## config.mk

```make
export PLATFORM = asap7
export DESIGN_NAME = scalar_lsu
export DESIGN_NICKNAME = d
export VERILOG_FILES = /design/src/rtl/scalar_lsu.sv
export SDC_FILE = /design/constraint.sdc
export NUM_CORES = 1
export LEC_CHECK = 0
export CELL_PAD_IN_SITES_DETAIL_PLACEMENT = 1
export CELL_PAD_IN_SITES_GLOBAL_PLACEMENT = 2
export CORE_MARGIN = 2
export CORE_UTILIZATION = 25
export CORNER = TC
export CTS_BUF_LIST = BUFx2_ASAP7_75t_R
export CTS_CLUSTER_SIZE = 28
export DETAILED_ROUTE_END_ITERATION = 8
export DONT_BUFFER_PORTS = 1
export PLACE_DENSITY = 0.57
export SYNTH_ARGS = -nofsm -noshare
export SYNTH_HDL_FRONTEND = slang
export SYNTH_SLANG_ARGS = --single-unit
```

## constraint.sdc

```tcl
# times in ps, capacitances in fF
create_clock -name clk -period 550 [get_ports clk]
set_clock_uncertainty 10 [all_clocks]
set_input_delay 27.5 -clock clk [delete_from_list [all_inputs] [get_ports clk]]
set_output_delay 27.5 -clock clk [all_outputs]
set_load 5 [all_outputs]
```

## src/rtl/scalar_lsu.sv

```systemverilog
// Scalar load/store unit.
// Takes one memory request at a time from execute and drives a one-cycle
// read or write strobe to the data memory. For loads it captures the
// returned word one cycle later. It then holds a response for writeback
// until that response is consumed.
// Addresses outside the data memory are faulted at acceptance and never
// reach the memory. A saturating counter records each faulted request.
module scalar_lsu #(
    parameter int N       = 24,
    parameter int DMEM_AW = 14
) (
    input  logic         clk,
    input  logic         rst,
    input  logic         req_valid,
    output logic         req_ready,
    input  logic         req_write,
    input  logic [N-1:0] req_address,
    input  logic [N-1:0] req_data,
    input  logic [3:0]   req_rd,
    output logic [N-1:0] scalar_data_address,
    output logic [N-1:0] write_scalar_data,
    output logic         ScalarMemRead,
    output logic         ScalarMemWrite,
    input  logic [N-1:0] scalar_data_read,
    output logic         resp_valid,
    input  logic         resp_ready,
    output logic [N-1:0] resp_data,
    output logic [3:0]   resp_rd,
    output logic         resp_fault,
    output logic [15:0]  fault_count
);

    typedef enum logic [1:0] {
        IDLE  = 2'd0,
        ISSUE = 2'd1,
        WAIT  = 2'd2,
        RESP  = 2'd3
    } state_t;

    state_t         state_r;
    logic           write_r;
    logic [3:0]     tag_r;
    logic [N-1:0]   addr_r;
    logic [N-1:0]   wdata_r;
    logic           mem_rd_r;
    logic           mem_wr_r;
    logic           resp_valid_r;
    logic [N-1:0]   resp_data_r;
    logic [3:0]     resp_rd_r;
    logic           resp_fault_r;
    logic [15:0]    fault_count_r;
    logic           accept_s;
    logic           out_of_range_s;

    // Any set bit above the memory word-address range is a fault.
    function automatic logic addr_out_of_range(input logic [N-1:0] addr);
        return |addr[N-1:DMEM_AW];
    endfunction

    // Ready is decoded from the state. It is gated by rst so that it reads 0
    // while reset is held, and 1 as soon as reset is released.
    assign req_ready      = (state_r == IDLE) && !rst;
    assign accept_s       = req_valid && req_ready;
    assign out_of_range_s = addr_out_of_range(req_address);

    // Request FSM together with all registered memory and response outputs.
    always_ff @(posedge clk or posedge rst) begin
        if (rst) begin
            state_r       <= IDLE;
            write_r       <= 1'b0;
            tag_r         <= 4'd0;
            addr_r        <= {N{1'b0}};
            wdata_r       <= {N{1'b0}};
            mem_rd_r      <= 1'b0;
            mem_wr_r      <= 1'b0;
            resp_valid_r  <= 1'b0;
            resp_data_r   <= {N{1'b0}};
            resp_rd_r     <= 4'd0;
            resp_fault_r  <= 1'b0;
            fault_count_r <= 16'd0;
        end else begin
            case (state_r)
                IDLE: begin
                    if (accept_s) begin
                        write_r <= req_write;
                        tag_r   <= req_rd;
                        if (out_of_range_s) begin
                            // A faulted request skips the memory entirely.
                            state_r      <= RESP;
                            resp_valid_r <= 1'b1;
                            resp_fault_r <= 1'b1;
                            resp_data_r  <= {N{1'b0}};
                            resp_rd_r    <= req_rd;
                            if (fault_count_r != 16'hFFFF) begin
                                fault_count_r <= fault_count_r + 16'd1;
                            end
                        end else begin
                            state_r  <= ISSUE;
                            addr_r   <= req_address;
                            wdata_r  <= req_data;
                            mem_rd_r <= !req_write;
                            mem_wr_r <= req_write;
                        end
                    end
                end
                ISSUE: begin
                    // The strobe is asserted for exactly this one cycle.
                    mem_rd_r <= 1'b0;
                    mem_wr_r <= 1'b0;
                    if (write_r) begin
                        state_r      <= RESP;
                        resp_valid_r <= 1'b1;
                        resp_fault_r <= 1'b0;
                        resp_data_r  <= {N{1'b0}};
                        resp_rd_r    <= tag_r;
                    end else begin
                        state_r <= WAIT;
                    end
                end
                WAIT: begin
                    // The memory presents the read word during this cycle.
                    state_r      <= RESP;
                    resp_valid_r <= 1'b1;
                    resp_fault_r <= 1'b0;
                    resp_data_r  <= scalar_data_read;
                    resp_rd_r    <= tag_r;
                end
                RESP: begin
                    // No bypass: the state goes back to IDLE first, so the
                    // next request is accepted one cycle later at the earliest.
                    if (resp_ready) begin
                        state_r      <= IDLE;
                        resp_valid_r <= 1'b0;
                    end
                end
                default: begin
                    state_r      <= IDLE;
                    mem_rd_r     <= 1'b0;
                    mem_wr_r     <= 1'b0;
                    resp_valid_r <= 1'b0;
                end
            endcase
        end
    end

    assign scalar_data_address = addr_r;
    assign write_scalar_data   = wdata_r;
    assign ScalarMemRead       = mem_rd_r;
    assign ScalarMemWrite      = mem_wr_r;
    assign resp_valid          = resp_valid_r;
    assign resp_data           = resp_data_r;
    assign resp_rd             = resp_rd_r;
    assign resp_fault          = resp_fault_r;
    assign fault_count         = fault_count_r;

endmodule

```

**After elaboration in Yosys (flattened, before gate mapping)**

Cells that the tools add are included.

- Memories: 0
- RAM bits: 0
- Word-level logic and storage cells: 64
- Bits in latches: 0
- Memory bits (read-only): 0
- Output and inout port bits: 97
- Register bits: 103

- Reductions and logical operators: 15
- $add $sub $neg: 1
- Muxes and demuxes: 26
- Multipliers: 0
- Bitwise operators: 1
- Shift operators: 0
- Magnitude comparators: 0
- Equality and inequality tests: 9
- Divide/modulo/power cells: 0

Operators by type and width:

| operator | number |
|---|---|
| 24-bit 2-to-1 mux | 3 |
| 24-bit one-hot mux with 3 select lines | 1 |
| 16-bit by 1-bit adder with 16-bit output, second input constant | 1 |
| 16-bit inequality test, second input constant | 1 |
| 4-bit 2-to-1 mux | 3 |
| 4-bit one-hot mux with 3 select lines | 1 |
| 4-bit AND reduction | 3 |
| 1-bit 2-to-1 mux | 10 |
| 2-bit inequality test, second input constant | 5 |
| 10-bit OR reduction | 1 |
| 2-bit one-hot mux with 4 select lines | 1 |
| 2-bit 2-to-1 mux | 3 |
| 3-bit AND reduction | 2 |
| 2-bit == test, second input constant | 2 |
| 1-bit one-hot mux with 2 select lines | 2 |
| 1-bit one-hot mux with 4 select lines | 1 |
| 2-bit AND reduction | 2 |
| 1-bit one-hot mux with 3 select lines | 1 |
| 3-bit nonzero test | 1 |
| 2-bit by 1-bit == test with 1-bit output, second input constant | 1 |
| 1-bit logical AND | 2 |
| 1-bit logical NOT | 2 |
| 2-bit logical NOT | 1 |
| 2-bit nonzero test | 1 |
| 1-bit inverter | 1 |

**Depth between registers and ports, before layout**

Gate-level depths: netlist of the first run.

- Depth in word-level cells: 5
- Gate-level depth with buffers: 7

**Least setup slack after synthesis of the first run**

OpenSTA, ideal clock, no wires.

- Kind: in2reg
- Start point: input port rst
- End point: register fault_count_r[5], in the netlist fault_count[5]
- Required time: 511.4 ps
- Path slack: -49.2 ps
- Buffers on the path: 1
- Stages: 6
- Arrival time: 560.5 ps
- Cell sequence: INVx1 -> AND4x1 -> OA211x2 -> BUFx4f -> AND3x1 -> XNOR2x1

- Longest elaborated chain between the ends: 4

RTL lines:

| element | RTL line | text |
|---|---|---|
| start: declaration | 13 | `input logic rst,` |
| 1-bit logical NOT (no source line) | -- |  |
| 1-bit logical AND | 62 | `assign req_ready = (state_r == IDLE) && !rst;` |
| 1-bit logical AND | 63 | `assign accept_s = req_valid && req_ready;` |
| 4-bit AND reduction (no source line) | -- |  |
| end signal: assignment | 95 | `fault_count_r <= fault_count_r + 16'd1;` |
| end: declaration | 51 | `logic [15:0] fault_count_r;` |

No other way between the ends.
A chain may end at the register's enable or synchronous reset.

**Worst setup path in the final report of the first run**

- Start point: register state_r[1]
- End point: register addr_r[1], in the netlist scalar_data_address[1]

- Longest elaborated chain between the ends: 4

RTL lines:

| element | RTL line | text |
|---|---|---|
| start: declaration | 40 | `state_t state_r;` |
| start signal: assignment | 69 | `state_r <= IDLE;` |
| start signal: assignment | 89 | `state_r <= RESP;` |
| start signal: assignment | 98 | `state_r <= ISSUE;` |
| 2-bit logical NOT (*) | 62, 82 |  |
| 1-bit logical AND | 62 |  |
| 1-bit logical AND | 63 |  |
| 3-bit AND reduction (no source line) (*) | -- |  |
| end signal: assignment | 72 | `addr_r <= {N{1'b0}};` |
| end signal: assignment | 99 | `addr_r <= req_address;` |
| end: declaration | 43 | `logic [N-1:0] addr_r;` |

Every way passes the cells marked *; elsewhere a longest branch is shown, timed or not.

==> results of run 1 <==
==> cells in the final DEF, fill, tap and decap left out, types with 4 or more instances in the layout <==
cell type and count:
OR4x1 5, AOI21x1 9, XNOR2x1 4, AND3x1 8
OR3x1 45, NAND2x1 8, BUFx2 253, DFFASRHQNx1 103
XNOR2x2 6, AO32x1 24, NOR2x1 10, AO21x1 7
AND2x2 15, BUFx3 4, OA21x2 47, TIEHIx1 103
INVx1 102
==> sequential cells by signal (all words and copies together) (netlist names) <==
| name | flops |
|---|---|
| tag_r | 4 |
| scalar_data_address | 24 |
| ScalarMemRead | 1 |
| resp_fault | 1 |
| resp_valid | 1 |
| fault_count | 16 |
| write_scalar_data | 24 |
| resp_data | 24 |
| resp_rd | 4 |
| write_r | 1 |
| ScalarMemWrite | 1 |
| state_r | 2 |
==> worst min-delay path by stage <==
stage | endpoint | slack [ps] | depth (start not counted)
2_1_floorplan | ScalarMemRead | 14 | 1
3_3_place_gp | ScalarMemRead | 15 | 1
3_5_place_dp | ScalarMemRead | 15 | 1
4_1_cts | write_scalar_data[4] | -44 | 2
5_1_grt | write_scalar_data[10] | 0.1 | 5
6_report | resp_data[4] | 10 | 5
==> cells by family (layout without fill, tap and decap cells) <==
kind of cell | count (synthesis) | in the layout | share of synthesized area
buffers and inverters | 126 | 366 | 0.09357
AO/OA/AOI/OAI | 95 | 95 | 0.1535
flip-flops | 103 | 103 | 0.5855
other | 1 | 103 | 0.0006559
AND/OR/NAND/NOR | 102 | 102 | 0.1395
XOR/XNOR | 11 | 11 | 0.02733
==> metal layers <==
metal / global-route usage / routed length (um)
M2: 0.1053 / 673
M3: 0.1060 / 1004
M4: 0.02807 / 226
M5: 0.02775 / 152
M6: 0 / 0
M7: 0 / 0
==> cell type report <==
type	instances	area share
tap	118	0.03734
sequential	103	0.4237
multi-input combinational	208	0.2318
inverter	103	0.04920
clock buffer	9	0.007119
tie	103	0.04888
timing repair buffer	248	0.1968
clock inverter	6	0.005221
==> power by group <==
group	internal [mW]	switching (mW)
Sequential	0.219	0.0236
Clock	0.0218	0.0772
Combinational	0.111	0.181
==> worst max-delay path, stage by stage, from the launching register on <==
cell         delay (ps)
DFFASRHQNx1         103
NAND2x1              41
OR3x1                29
BUFx3                52
OR3x1                34
BUFx2                18
OA21x2               21
BUFx2                19
==> metrics by stage <==
step / util / area (um2) / hold slack, ps
floorplan: - / 71.17 / 13.87
global placement: 0.2828 / 73.24 / 15.19
detailed placement: 0.2828 / 73.24 / 15.38
CTS: 0.3244 / 84.00 / -44.27
global route: 0.3559 / 92.16 / 0.1321
finish: 0.3559 / 92.16 / 10.01
==> synthesized netlist by cell type, types with 2 or more instances <==
library cell,count
XNOR2x2,6
DFFASRHQNx1,103
OR4x1,5
OR2x2,3
NAND2x1,8
AO21x1,7
NOR2x1,10
OAI21x1,3
INVx1,103
AND2x2,15
AND4x1,3
XNOR2x1,4
OR3x1,45
AOI21x1,9
OA21x2,47
BUFx2,21
OA211x2,2
AO32x1,24
AND3x1,8
NOR3x1,2
==> timing repair <==
item	4_1_cts	5_1_grt
resized for setup	0	0
setup buffers	0	0
endpoints found under the hold margin	130	54
hold buffers	132	112
endpoints found under the setup margin	0	0
==> results.py, run 1 <==
metrics = {
    "worst_hold_path": {
        "hp-class": "input pin to flip-flop",
        "min_from": "scalar_data_read[4]",
    },
    "critical_path": {
        "critPathKind": "flip-flop to flip-flop",
        "reg2reg_depth": 7,
        "worstPathMaxFanout": 47,
        "r2r-end": "scalar_data_address[1]",
        "startpoint": "state_r[1]",
        "cp.arrival_ps": 415,
        "r2r_setup_slack_ps": 181,
        "critical_path_required_ps": 596,
        "r2r_start": "state_r[1]",
        "start_kind": "flip-flop",
        "cp-endpoint": "scalar_data_address[1]",
        "endpoint_kind": "flip-flop",
    },
    "clocking": {
        "clock_latency_ps": 71,
        "clk_pin_slew_ps": 53,
        "cts_tree": "done",
        "cts.sinks": 103,
        "cts_buffers": 9,
        "root_buffer": "BUFx2",
        "h-tree-depth": 3,
        "clockBufferDepth": 2,
    },
    "sta": {
        "tns_ps": 0,
        "hold_viol_final": 0,
        "slew_headroom": 0.3290,
        "final-max-slew-violation-count": 0,
        "setup_violations": 0,
        "rsz0062_at_grt": "no",
        "fin_crit_ps": 368.8,
        "setup_ws_ps": 181.2,
        "tightest_slew_ps": 214.7,
        "fin_crit_sh": 0.6706,
        "max_freq_ghz": 2.711,
    },
    "global_route": {
        "grt_pass1_vias": 4798,
        "grt_max_degree": 57,
        "grt_usage": 0.05416,
        "gr-total-overflow": 0,
        "grt_pass1_wl_um": 2783,
    },
    "floorplanning": {
        "die_area_um2": 413.4,
        "row_count": 59,
        "io_pins": 178,
        "die_w_um": 20.33,
        "core_area_um2": 258.9,
        "start_util": 0.2576,
        "die_y_um": 20.33,
    },
    "pwr": {
        "ir_drop_mv": 1.911,
        "power.total_uw": 634.3,
        "cellLeakagePower_nw": 67.66,
        "p_per_area_nw_per_um2": 6882,
    },
    "placed_design": {
        "dp_cells": 639,
        "dp_hpwl_um": 1376,
        "dp_slack_ps": 220.6,
        "portBuffers": 0,
        "gp_congestion": 0.5338,
    },
    "synthesis": {
        "seq_area_frac_synth": 0.5855,
        "ys_ff_latch": 103,
        "syn_inst": 438,
        "syn_area_per_cell_um2": 0.1523,
        "synth_top_area_cell": "DFFASRHQNx1",
        "yosysTopAreaCellShare": 0.5855,
        "ys.flop_type": "DFFASRHQNx1",
        "syn-cell-area_um2": 66.69,
        "synth_area_leaders": "DFFASRHQNx1, OA21x2, INVx1, OR3x1, AO32x1",
        "ys_warn_count": 1,
        "yosysUniqueCellTypes": 30,
        "async_reset_ff_frac": 1.000,
    },
    "route": {
        "vias": 5451,
        "drt-wirelength-per-cell_um": 2.290,
        "remaining_drc_errors": 0,
        "drt-pass1-iter-count": 4,
        "drt-initial-drc-count": 135,
        "avgViaCountPerCell": 6.070,
        "ant_nets": 0,
        "wl_um": 2056,
    },
    "finish": {
        "layout.nets": 857,
        "fin_cells": 898,
        "fillers": 1581,
        "antennaDiodeCount": 0,
        "area_delta_synth_final_pct": 38.19,
        "multi_input_area_um2": 21.36,
        "regArea_um2": 39.05,
        "drive_above_1_share": 0.4385,
    },
    "run": {
        "drv_cap": 0,
    },
    "outcome": {
        "status": "complete, no violations",
    },
}
No activity file was read; power rests on OpenSTA's default activity.
==> run 2: changes to the inputs <==
==> constraint.sdc (replaced) <==
# times in ps, capacitances in fF
create_clock -name clk -period 310 [get_ports clk]
set_clock_uncertainty 10 [all_clocks]
set_input_delay 15.5 -clock clk [delete_from_list [all_inputs] [get_ports clk]]
set_output_delay 15.5 -clock clk [all_outputs]
set_load 5 [all_outputs]
==> run 2 against run 1 <==
Effect of this change:
- the run now ends with negative hold slack unresolved
- sequential share of layout area fell by 2.8 points
- worst hold slack got worse by 26 ps
- via count rose by 7.0%
- setup slack got worse by 180 ps
- sequential power increased by 74%
- wire length rose by 7.4%
- global-route usage up 0.053 points
- register-to-register slack lost 180 ps
- utilization is 2.5 points higher
- critical path depth fell by 2
- critical endpoint is now fault_count[13]
- largest power group unchanged
==> results.py, run 2 (synthesis results as in run 1) <==
metrics = {
    "finish": {
        "drive_above_1_share": 0.4907,
        "layout.nets": 937,
        "antennaDiodeCount": 0,
        "final_util": 0.3810,
        "fillers": 1637,
        "final_common_cell": "BUFx2",
        "final_cell_mix": "BUFx2, DFFASRHQNx1, TIEHIx1, INVx1, OA21x2",
        "area_delta_synth_final_pct": 47.94,
    },
    "critical_path": {
        "reg2reg_depth": 5,
        "cp.arrival_ps": 349,
        "endpoint_kind": "flip-flop",
        "path_delay_family": "simple AND/OR/NAND/NOR gates",
        "r2r-end": "fault_count[13]",
        "critical_path_required_ps": 352,
        "critPathKind": "flip-flop to flip-flop",
        "crit_slowest_cell": "DFFASRHQNx1",
        "r2r_setup_slack_ps": 3,
        "worstPathMaxFanout": 5,
        "r2r_start": "fault_count[6]",
        "crit_buf_inv": 0,
        "start_kind": "flip-flop",
        "cp_cell_sequence": "OR3x1 > OR5x1 > OR4x2 > OR4x1 > XNOR2x1",
        "max_stage_delay_ps": 73,
    },
    "route": {
        "remaining_drc_errors": 0,
        "dr_wl_m4_um": 234,
        "wl_m2_um": 717,
        "wl_um": 2209,
        "drt-wirelength-per-cell_um": 2.259,
        "wl_m3_um": 1086,
        "avgViaCountPerCell": 5.966,
        "drt-initial-drc-count": 79,
        "ant_nets": 0,
        "vias": 5835,
        "drt-pass1-iter-count": 4,
    },
    "floorplanning": {
        "die_y_um": 20.33,
        "io_pins": 178,
        "row_count": 59,
        "core_area_um2": 258.9,
        "start_util": 0.2576,
        "die_w_um": 20.33,
        "die_area_um2": 413.4,
    },
    "worst_hold_path": {
        "min_from": "scalar_data_read[18]",
        "hold_end": "resp_data[18]",
        "whs_path_depth": 4,
        "hp-class": "input pin to flip-flop",
    },
    "placed_design": {
        "gp_congestion": 0.5280,
        "dp_hpwl_um": 1349,
        "dp_slack_ps": 4.053,
        "portBuffers": 0,
    },
    "pwr": {
        "p_per_area_nw_per_um2": 11520,
        "ir_drop_mv": 3.475,
        "cellLeakagePower_nw": 75.48,
    },
    "clocking": {
        "cts_resized": 0,
        "cts_tree": "done",
        "root_buffer": "BUFx2",
        "cts_buffers": 9,
        "clockBufferDepth": 2,
        "clock_latency_ps": 74,
        "clk_pin_slew_ps": 52,
        "h-tree-depth": 3,
        "cts.sinks": 103,
    },
    "global_route": {
        "grt_max_degree": 104,
        "grt_usage": 0.05469,
        "gr-total-overflow": 0,
        "grt_pass1_wl_um": 2830,
        "grt_pass1_vias": 4930,
    },
    "outcome": {
        "violations": "negative hold slack",
        "status": "complete, but fails checks",
    },
    "sta": {
        "rsz0062_at_grt": "yes",
        "setup_ws_ps": 3.082,
        "slew_headroom": 0.5585,
        "fin_crit_ps": 306.9,
        "setup_violations": 0,
        "timing.hold.ws_ps": -16.10,
        "tightest_slew_ps": 141.3,
        "max_freq_ghz": 3.258,
        "tns_ps": 0,
        "fin_crit_sh": 0.9901,
        "hold_viol_final": 5,
        "final-max-slew-violation-count": 0,
    },
    "run": {
        "drv_cap": 0,
    },
}
run 2: worst min-delay path, stage by stage:
cell	delay [ps]
BUFx2	15
BUFx2	17
BUFx2	17
AO32x1	24
run 2: worst max-delay path by stage:
stage,start,to,slack [ps],cells past startpoint
final,fault_count[6],fault_count[13],3,5
after global routing,state_r[0],resp_data[11],-4,4
after CTS,fault_count[3],fault_count[13],0.6,5
after detailed placement,fault_count[3],fault_count[13],4,5
after global placement,fault_count[3],fault_count[13],9,5
after floorplan,fault_count[0],fault_count[13],0.4,5
run 2: layout make-up:
class	instances	area, um2	area share
tie	103	4.505	0.04566
timing repair buffer	328	24.60	0.2493
inverter	103	4.564	0.04625
sequential	103	39.05	0.3957
clock inverter	5	0.4228	0.004286
tap	118	3.441	0.03488
multi-input combinational	208	21.36	0.2165
clock buffer	10	0.7290	0.007389
run 2: per-stage QoR:
step / total power, mW / cell area [um2] / std cells
CTS: 1.096 / 86.26 / 810
global route: 1.186 / 98.66 / 978
global placement: 0.8845 / 75.01 / 657
floorplan: 0.8199 / 71.21 / 540
detailed placement: 0.8877 / 75.01 / 657
finish: 1.136 / 98.66 / 978
run 2: timing repair:
action | in CTS | in global routing
endpoints found under the hold margin | 186 | 184
hold buffers | 136 | 164
pin swaps | 0 | 5
setup buffers | 2 | 4
setup endpoints to repair | 1 | 13
run 2: where the power goes:
part / leakage [nW] / switching, mW / total, mW / internal, mW
clock network: 1.17 / 0.136 / 0.177 / 0.0406
logic: 58.1 / 0.331 / 0.536 / 0.205
registers: 16.3 / 0.0346 / 0.423 / 0.389
run 2: layer usage:
layer,vias to the layer above,share of wire,track usage
M7,-,0,0
M2,3194,0.32,0.1041
M5,2,0.076,0.02775
M1,2140,-,-
M4,140,0.11,0.02957
M3,359,0.49,0.1082
M6,0,0.0014,0
==> run 3: changes to the inputs <==
--- a/config.mk
+++ b/config.mk
@@ -7,14 +7,15 @@
 export LEC_CHECK = 0
 export CELL_PAD_IN_SITES_DETAIL_PLACEMENT = 1
 export CELL_PAD_IN_SITES_GLOBAL_PLACEMENT = 2
-export CORE_MARGIN = 2
+export CORE_MARGIN = 1
 export CORE_UTILIZATION = 25
 export CORNER = TC
 export CTS_BUF_LIST = BUFx2_ASAP7_75t_R
 export CTS_CLUSTER_SIZE = 28
 export DETAILED_ROUTE_END_ITERATION = 8
 export DONT_BUFFER_PORTS = 1
-export PLACE_DENSITY = 0.57
+export HOLD_SLACK_MARGIN = 6.0
+export PLACE_DENSITY = 0.55
 export SYNTH_ARGS = -nofsm -noshare
 export SYNTH_HDL_FRONTEND = slang
 export SYNTH_SLANG_ARGS = --single-unit
==> constraint.sdc (replaced) <==
# times in ps, capacitances in fF
create_clock -name clk -period 380 [get_ports clk]
set_clock_uncertainty 10 [all_clocks]
set_input_delay 19 -clock clk [delete_from_list [all_inputs] [get_ports clk]]
set_output_delay 19 -clock clk [all_outputs]
set_load 5 [all_outputs]
==> run 3 against run 2 <==
Effect of this change:
- the flow still finishes with violations (negative hold slack)
- die area fell by 19%
- wire length decreased by 13%
- total power fell by 12%
- setup slack better by 18 ps
==> results.py, run 3 (synthesis results as in run 1) <==
metrics = {
    "outcome": {
        "status": "complete, but fails checks",
        "violations": "negative hold slack",
    },
    "route": {
        "drt-wirelength-per-cell_um": 2.025,
        "remaining_drc_errors": 0,
        "wl_um": 1928,
        "ant_nets": 0,
        "drt-initial-drc-count": 132,
        "drt-pass1-iter-count": 4,
        "avgViaCountPerCell": 5.936,
        "vias": 5651,
    },
    "pwr": {
        "internal_power_uw": 568.8,
        "p_per_area_nw_per_um2": 10410,
        "combinationalPowerShare": 0.500,
        "ir_drop_mv": 3.121,
        "swShare": 0.4322,
        "cellLeakagePower_nw": 72.20,
        "clkPwrFrac": 0.151,
        "p_sw_uw": 433.1,
        "pwr-share-seq": 0.349,
    },
    "critical_path": {
        "critPathKind": "flip-flop to flip-flop",
        "cp.arrival_ps": 411,
        "start_kind": "flip-flop",
        "worstPathMaxFanout": 28,
        "reg2reg_depth": 7,
        "critical_path_required_ps": 432,
        "r2r-end": "resp_data[3]",
        "r2r_setup_slack_ps": 21,
        "endpoint_kind": "flip-flop",
        "r2r_start": "state_r[0]",
    },
    "floorplanning": {
        "die_w_um": 18.33,
        "die_y_um": 18.33,
        "core_area_um2": 263.3,
        "start_util": 0.2533,
        "io_pins": 178,
        "die_area_um2": 336.1,
        "row_count": 60,
    },
    "sta": {
        "hold_viol_final": 10,
        "tns_ps": 0,
        "max_freq_ghz": 2.784,
        "tightest_slew_ps": 166.2,
        "rsz0062_at_grt": "no",
        "timing.hold.ws_ps": -1.526,
        "fin_crit_sh": 0.9454,
        "setup_violations": 0,
        "final-max-slew-violation-count": 0,
        "fin_crit_ps": 359.2,
        "slew_headroom": 0.4808,
    },
    "worst_hold_path": {
        "hp-class": "input pin to flip-flop",
        "min_from": "req_address[8]",
        "whs_path_depth": 5,
        "hold_end": "scalar_data_address[8]",
    },
    "finish": {
        "final_cell_mix": "BUFx2, DFFASRHQNx1, TIEHIx1, INVx1, OA21x2",
        "area_delta_synth_final_pct": 44.36,
        "drive_above_1_share": 0.4736,
        "layout.nets": 908,
        "antennaDiodeCount": 0,
        "final_area_um2": 96.27,
        "final_common_cell": "BUFx2",
    },
    "global_route": {
        "grt_pass1_wl_um": 2640,
        "grt_max_degree": 104,
        "grt_pass1_vias": 4848,
        "grt_usage": 0.06181,
        "gr-total-overflow": 0,
    },
    "placed_design": {
        "place_area_um2": 73.61,
        "portBuffers": 0,
        "dp_hpwl_um": 1144,
        "gp_congestion": 0.5318,
    },
    "clocking": {
        "clockBufferDepth": 2,
        "clock_latency_ps": 74,
        "clk_pin_slew_ps": 55,
        "cts_buffers": 9,
        "h-tree-depth": 3,
        "cts_resized": 0,
        "cts_tree": "done",
        "root_buffer": "BUFx2",
        "cts.sinks": 103,
    },
    "run": {
        "drv_cap": 0,
    },
}
## run 3: changes by cell type in the layout (fill, tap and decap cells not counted), sizes merged
cell / before / now
BUF: 338 / 308
INV: 108 / 110
## run 3: timing repair
action | in CTS | in global routing
hold buffers | 133 | 159
setup buffers | 0 | 0
hold endpoints to repair | 186 | 184
## run 3: layer usage
| layer | wire length, um | vias to the layer above | track usage | part of all wire |
|---|---|---|---|---|
| M4 | 174 | 124 | 0.02826 | 0.090 |
| M7 | 0 | - | 0 | 0 |
| M6 | 0 | 0 | 0 | 0 |
| M2 | 678 | 3084 | 0.1291 | 0.35 |
| M5 | 114 | 0 | 0.02551 | 0.059 |
| M3 | 961 | 361 | 0.1217 | 0.50 |
| M1 | - | 2082 | - | - |
## run 3: metrics by stage
stage | total power [mW] | util | worst slack [ps] | cells | hold WS (ps)
floorplan | 0.6689 | - | 24.34 | 540 | 5.369
global placement | 0.7001 | 0.2796 | 60.38 | 644 | 6.354
detailed placement | 0.7029 | 0.2796 | 57.15 | 644 | 6.707
CTS | 0.9180 | 0.3212 | 44.89 | 793 | -54.38
global route | 1.045 | 0.3656 | 6.772 | 952 | -11.25
finish | 1.002 | 0.3656 | 20.75 | 952 | -1.526
## run 3: critical path, stage by stage (launching register included)
cell and delay, ps:
DFFASRHQNx1 82, BUFx3 45, AO21x1 46, NAND2x2 56, AO32x1 45, BUFx2 20, BUFx2 16, BUFx2 16
## run 3: cell type report
cell class / instances / area, um2
fill: 1632 / 167.0
sequential: 103 / 39.05
timing repair buffer: 299 / 22.06
multi-input combinational: 208 / 21.36
inverter: 103 / 4.534
tie: 103 / 4.505
tap: 120 / 3.499
clock buffer: 9 / 0.6561
clock inverter: 7 / 0.6124
## run 3: how the worst max path moves through the flow
stage	slack, ps	start	endpoint
finish	21	state_r[0]	resp_data[3]
global route	7	state_r[0]	resp_data[6]
CTS	45	state_r[0]	write_scalar_data[4]
detailed placement	57	fault_count[0]	fault_count[13]
global placement	60	fault_count[0]	fault_count[13]
floorplan	24	rst	fault_count[5]
## run 3: power groups by stage
stage	clock network, mW	logic (mW)	registers, mW
after floorplan	0	0.314	0.354
after global placement	0	0.342	0.358
after detailed placement	0	0.344	0.359
after CTS	0.159	0.410	0.349
after global routing	0.167	0.525	0.353
final	0.151	0.501	0.349
